$ cat src/rtl/pipe_stage_reg_gen.sv
// Inter-stage pipeline register with stall (hold), bubble (NOP inject) and hazard-profiling counters.
// Latency: 1 cycle d_i -> q_o; every output is a flop, no input-to-output combinational path.
// Backpressure: stall_i holds contents and ignores d_i; bubble_i overrides stall_i; rst_i overrides both.
module pipe_stage_reg_gen #(
    parameter int                 DATA_W     = 212,
    parameter logic [DATA_W-1:0]  RESET_VAL  = '0,
    parameter logic [DATA_W-1:0]  BUBBLE_VAL = '0,
    parameter logic [DATA_W-1:0]  KEEP_MASK  = '0,
    parameter int                 CNT_W      = 32
) (
    input  logic              clk_i,
    input  logic              rst_i,
    input  logic              stall_i,
    input  logic              bubble_i,
    input  logic [DATA_W-1:0] d_i,
    input  logic              d_valid_i,
    output logic [DATA_W-1:0] q_o,
    output logic              q_valid_o,
    output logic [CNT_W-1:0]  stall_cnt_o,
    output logic [CNT_W-1:0]  bubble_cnt_o,
    output logic [CNT_W-1:0]  hold_cnt_o,
    output logic [CNT_W-1:0]  hold_max_o
);

    localparam logic [CNT_W-1:0] CNT_MAX = '1;

    // Counters stick at all-ones instead of wrapping, so a long hazard never reads as zero.
    function automatic logic [CNT_W-1:0] sat_inc(input logic [CNT_W-1:0] c);
        return (c == CNT_MAX) ? c : c + CNT_W'(1);
    endfunction

    logic [DATA_W-1:0] bubble_dat;
    logic [CNT_W-1:0]  hold_nxt;
    logic              stall_eff;

    // Bubble payload: kept bits (stat, Cnd, ...) follow d_i, the rest become the NOP encoding.
    always_comb begin
        bubble_dat = (d_i & KEEP_MASK) | (BUBBLE_VAL & ~KEEP_MASK);
        hold_nxt   = sat_inc(hold_cnt_o);
        stall_eff  = stall_i && !bubble_i;
    end

    // Payload and valid: reset > bubble > stall (hold) > load.
    always_ff @(posedge clk_i) begin
        if (rst_i) begin
            q_o       <= RESET_VAL;
            q_valid_o <= 1'b0;
        end else if (bubble_i) begin
            q_o       <= bubble_dat;
            q_valid_o <= 1'b0;
        end else if (!stall_i) begin
            q_o       <= d_i;
            q_valid_o <= d_valid_i;
        end
    end

    // Profiling counters; a simultaneous stall+bubble is accounted as a bubble only.
    always_ff @(posedge clk_i) begin
        if (rst_i) begin
            stall_cnt_o  <= '0;
            bubble_cnt_o <= '0;
            hold_cnt_o   <= '0;
            hold_max_o   <= '0;
        end else if (bubble_i) begin
            bubble_cnt_o <= sat_inc(bubble_cnt_o);
            hold_cnt_o   <= '0;
        end else if (stall_eff) begin
            stall_cnt_o <= sat_inc(stall_cnt_o);
            hold_cnt_o  <= hold_nxt;
            if (hold_nxt > hold_max_o) begin
                hold_max_o <= hold_nxt;
            end
        end else begin
            hold_cnt_o <= '0;
        end
    end

endmodule

$ cat config.mk
export PLATFORM = asap7
export DESIGN_NAME = pipe_stage_reg_gen
export DESIGN_NICKNAME = d
export VERILOG_FILES = /design/src/rtl/pipe_stage_reg_gen.sv
export SDC_FILE = /design/constraint.sdc
export NUM_CORES = 1
export LEC_CHECK = 0
export ABC_CLOCK_PERIOD_IN_PS = 1700
export BUFFER_PORTS_ARGS = -buffer_cell BUFx2_ASAP7_75t_R
export CORE_MARGIN = 1
export CORE_UTILIZATION = 50
export CORNER = TC
export DETAILED_ROUTE_END_ITERATION = 12
export PLACE_DENSITY_LB_ADDON = 0.12
export REMOVE_ABC_BUFFERS = 1
export SLEW_MARGIN = 20
export SYNTH_ARGS = -nofsm -noshare
export SYNTH_HDL_FRONTEND = slang
export SYNTH_SLANG_ARGS = --single-unit
$ cat constraint.sdc
# times in ps, capacitances in fF
create_clock -name clk_i -period 1700 [get_ports clk_i]
set_input_delay 170 -clock clk_i [delete_from_list [all_inputs] [get_ports clk_i]]
set_output_delay 170 -clock clk_i [all_outputs]
set_load 5 [all_outputs]
Word level (Yosys, flattened, before mapping):

Index checks and enable logic that the tools add are counted.

* register bits after elaboration: 341
* input port bits: 217
* output and inout port bits: 341

* add/sub/neg operators: 3
* $lt $le $gt $ge: 1
* equal/unequal tests: 3
* muxes and demuxes: 1
* bitwise operators: 4
* reductions and logical operators: 7

Operator list (count)
* $add A32 B1 Y32 const B: 3
* $eq A32 B32 Y1 const B: 3
* $gt A32 B32 Y1: 1
* $mux W32: 1
* $reduce_and A3 Y1: 2
* $not A1 Y1: 4
* $reduce_or A3 Y1: 1
* $reduce_and A2 Y1: 1
* $reduce_or A2 Y1: 1
* $logic_and A1 B1 Y1: 1
* $logic_not A1 Y1: 1

Logic depth before layout (Yosys ltp):

* depth after elaboration: 4
* gate-level depth with buffers: 16
* mapped depth without buffers: 11

Worst setup path before layout:

OpenSTA, ideal clock, no wires.

* path type: reg2reg
* from: register hold_cnt_o[1]
* to: register hold_max_o[0]
* setup time: 20.3 ps
* arrival: 556.0 ps
* slack: 1123.7 ps
* stages on the path, launching flop included: 16
* path buffers: 4
* path through: DFFHQNx1 BUFx6f OR5x1 BUFx3 OR4x1 BUFx6f OR4x1 AO32x1 XNOR2x2 AND5x2 AND4x2 AND4x1 AOI211x1 BUFx3 OA211x2 AOI211x1

* longest elaborated chain between the ends: 4
* elaborated cells between the ends (all ways): 5

Ends and longest elaborated chain
* start: declaration: RTL line 21 `output logic [CNT_W-1:0] hold_cnt_o,`
* start signal: assignment: RTL line 69 `hold_cnt_o <= hold_nxt;`
* $add A32 B1 Y32 / $eq A32 B32 Y1 (equally long branches): RTL line 29 `return (c == CNT_MAX) ? c : c + CNT_W'(1);`
* $mux W32 (*): RTL line 29
* $gt A32 B32 Y1: RTL line 70 `if (hold_nxt > hold_max_o) begin`
* $reduce_and A3 Y1 (no source line)
* end signal: assignment: RTL line 71 `hold_max_o <= hold_nxt;`
* end: declaration: RTL line 22 `output logic [CNT_W-1:0] hold_max_o`

Mark *: on every way between the ends. The rest lies on a longest branch, timed or not.
A chain may end at the register's enable or synchronous reset.

Worst setup path after layout:

* from: register hold_cnt_o[1]
* to: register hold_max_o[15]

The elaborated chain is that of the path after synthesis.

==> results.yml <==
run_status:
  outcome: "complete, no violations"
pwr:
  vdd_drop_max_mv: 1.45
  p_leak_nw: 280
  powerDensity_mw_per_mm2: 1940
clock_network:
  cts_setup_buffers: 0
  cts-resized-gates: 0
  numClockSinks: 341
  cts-root-buf: "BUFx8"
  cts_tree: "built"
  clock_path_buffers: 3
  cts_buffers: 20
  cts_hold_buffers: 0
  cts_max_level: 1
  clkTransAtPathRegs_ps: 17
  clk_latency_ps: 91
die:
  die_x_um: 23.5
  dieArea_um2: 551
  ios: 558
  die-height_um: 23.5
  row_count: 79
  core_um2: 457
  start_util: 0.504
placed_design:
  hpwlAfterDp_um: 4280
  io_buffers: 557
  gp_congestion: 0.596
drt:
  antenna_left: 0
  wl_m2_um: 2080
  wl_m3_um: 2470
  vias_per_cell: 7.27
  vias: 17968
  dr.first_iter.drc_count: 659
  wl_um: 5830
  dr.pass1.iters: 4
  routed-wl-m4_um: 910
  drc: 0
  wl_per_cell_um: 2.36
logic_synthesis:
  synth_ff_type: "DFFHQNx1"
  avgSynthCellArea_um2: 0.127
  ys_ff_latch: 341
  async_flop_share: 0
  syn-instance-count: 1823
  synth_cell_type_count: 44
  synth-seq-area-share: 0.431
  yosys_warnings: 1
  synth_area_um2: 231
global_route:
  grt_max_degree: 209
  grt-ovfl-total: 0
  track_usage: 0.122
  grt_pass1_vias: 16836
  grt_pass1_wl_um: 8820
flow_run:
  maxCapViolations: 0
cells_and_area:
  antenna_cells: 0
  nets: 2515
  drive_gt1_frac: 0.542
  syn_to_final_growth_pct: 20.6
  final_util: 0.608
  layout_common_cells: "BUFx2 (562), INVx1 (356), DFFHQNx1 (341)"
  layout_commonest_cell: "BUFx2"
critical_path:
  criticalPathCategory: "reg -> reg"
  cp_max_fo: 33
  arrival_ps: 841
  crit_required_ps: 1780
  startpoint_type: "flop"
  r2r_slack_ps: 939
  cp-end-kind: "flop"
sta:
  fin_skew_ps: 9.03
  rsz0062_at_grt: "false"
  whs_ps: 57.3
  fin_crit_ps: 761
  tns_ps: 0
  finalHoldViolations: 0
  slew_viol_final: 0
  tightest_slew_ps: 262
  fin_crit_sh: 0.448
  slew_headroom: 0.180
  setup-violations-final: 0
  max_freq_ghz: 1.31
hold_path:
  hp-class: "reg -> reg"
[cell type report]
type | instances | area [µm²]
Fill cell | 2468 | 179
Multi-Input combinational cell | 1009 | 107
Sequential cell | 341 | 99.4
Timing Repair Buffer | 568 | 42.7
Inverter | 358 | 15.7
Clock buffer | 34 | 8.69
Tap cell | 158 | 4.61
Clock inverter | 2 | 0.175
[cells in the mapped netlist, types with 3 or more instances]
| master | n | area, µm² |
|---|---|---|
| AOI211x1 | 19 | 3.32 |
| OR5x1 | 8 | 0.933 |
| DFFHQNx1 | 341 | 99.4 |
| AO32x1 | 8 | 0.933 |
| AND3x1 | 75 | 6.56 |
| BUFx3 | 7 | 0.612 |
| XNOR2x2 | 52 | 8.34 |
| AO22x1 | 7 | 0.919 |
| AO21x1 | 27 | 2.36 |
| OAI21x1 | 23 | 2.68 |
| NOR2x1 | 30 | 2.62 |
| INVx1 | 358 | 15.7 |
| BUFx2 | 104 | 7.58 |
| OR4x1 | 40 | 4.08 |
| OA21x2 | 12 | 1.22 |
| AND2x2 | 44 | 3.85 |
| OR2x2 | 240 | 21.0 |
| OA211x2 | 257 | 30.0 |
| AND4x1 | 13 | 1.33 |
| NAND2x1 | 40 | 3.50 |
| AND5x1 | 3 | 0.350 |
| AO21x2 | 17 | 1.74 |
| OR3x1 | 56 | 4.90 |
| MAJx2 | 7 | 0.919 |
| NOR3x1 | 6 | 0.962 |
| BUFx6f | 3 | 0.437 |
[critical path: stages, from the launching register on]
cell and delay (ps):
DFFHQNx1 77, OR5x1 79, OR4x1 76, NOR2x2 59
AO32x1 51, XNOR2x2 32, AND5x2 34, AND4x2 43
AND4x1 39, OA31x2 76, OAI21x1 70, BUFx3 56
AO21x2 36
[report_power, final]
part / internal, W / leakage (nW) / switching [W]
Sequential: 0.000249 / 75.6 / 0.00000453
Clock: 0.000107 / 13.6 / 0.0000848
Combinational: 0.0000409 / 191 / 0.0000531
[cell families (layout without fill, tap and decap cells)]
| logic type | after synthesis | in the layout | share of synthesized area |
|---|---|---|---|
| AOI/OAI and AO/OA | 383 | 383 | 0.197 |
| xor gates and xnor gates | 56 | 56 | 0.0391 |
| adders and majority gates | 7 | 7 | 0.00398 |
| buffers and inverters | 473 | 962 | 0.106 |
| DFF | 341 | 341 | 0.431 |
| and+or+nand+nor | 563 | 563 | 0.223 |
[state kept, by name (all words and copies together) (netlist names)]
| name | flops |
|---|---|
| q_valid_o | 1 |
| hold_cnt_o | 32 |
| hold_max_o | 32 |
| q_o | 212 |
| stall_cnt_o | 32 |
| bubble_cnt_o | 32 |
[routing by layer]
layer  vias to the layer above  GRT usage  share of wire
M7                           -          0              0
M1                        6945          -              -
M4                         365     0.0732           0.16
M3                        1392      0.219           0.42
M6                           0   0.000888        0.00069
M5                           8     0.0457          0.063
M2                        9258      0.265           0.36
[path summary, 6_finish.rpt]
check / depth (start not counted) / start / end
max: 12 / hold_cnt_o[1] / hold_max_o[15]
min: 1 / bubble_cnt_o[31] / bubble_cnt_o[31]
max reg2reg: 12 / hold_cnt_o[1] / hold_max_o[15]
min reg2reg: 1 / bubble_cnt_o[31] / bubble_cnt_o[31]
[stage by stage]
stage / area (µm²) / power (W) / setup WS [ps] / instances
2_1_floorplan: 222 / 0.000326 / 635 / 1708
3_3_place_gp: 268 / 0.000354 / 966 / 2431
3_5_place_dp: 268 / 0.000355 / 953 / 2431
4_1_cts: 277 / 0.000542 / 943 / 2467
5_1_grt: 278 / 0.000552 / 911 / 2470
6_report: 278 / 0.000540 / 939 / 2470
(Power assumes the default switching activity.)
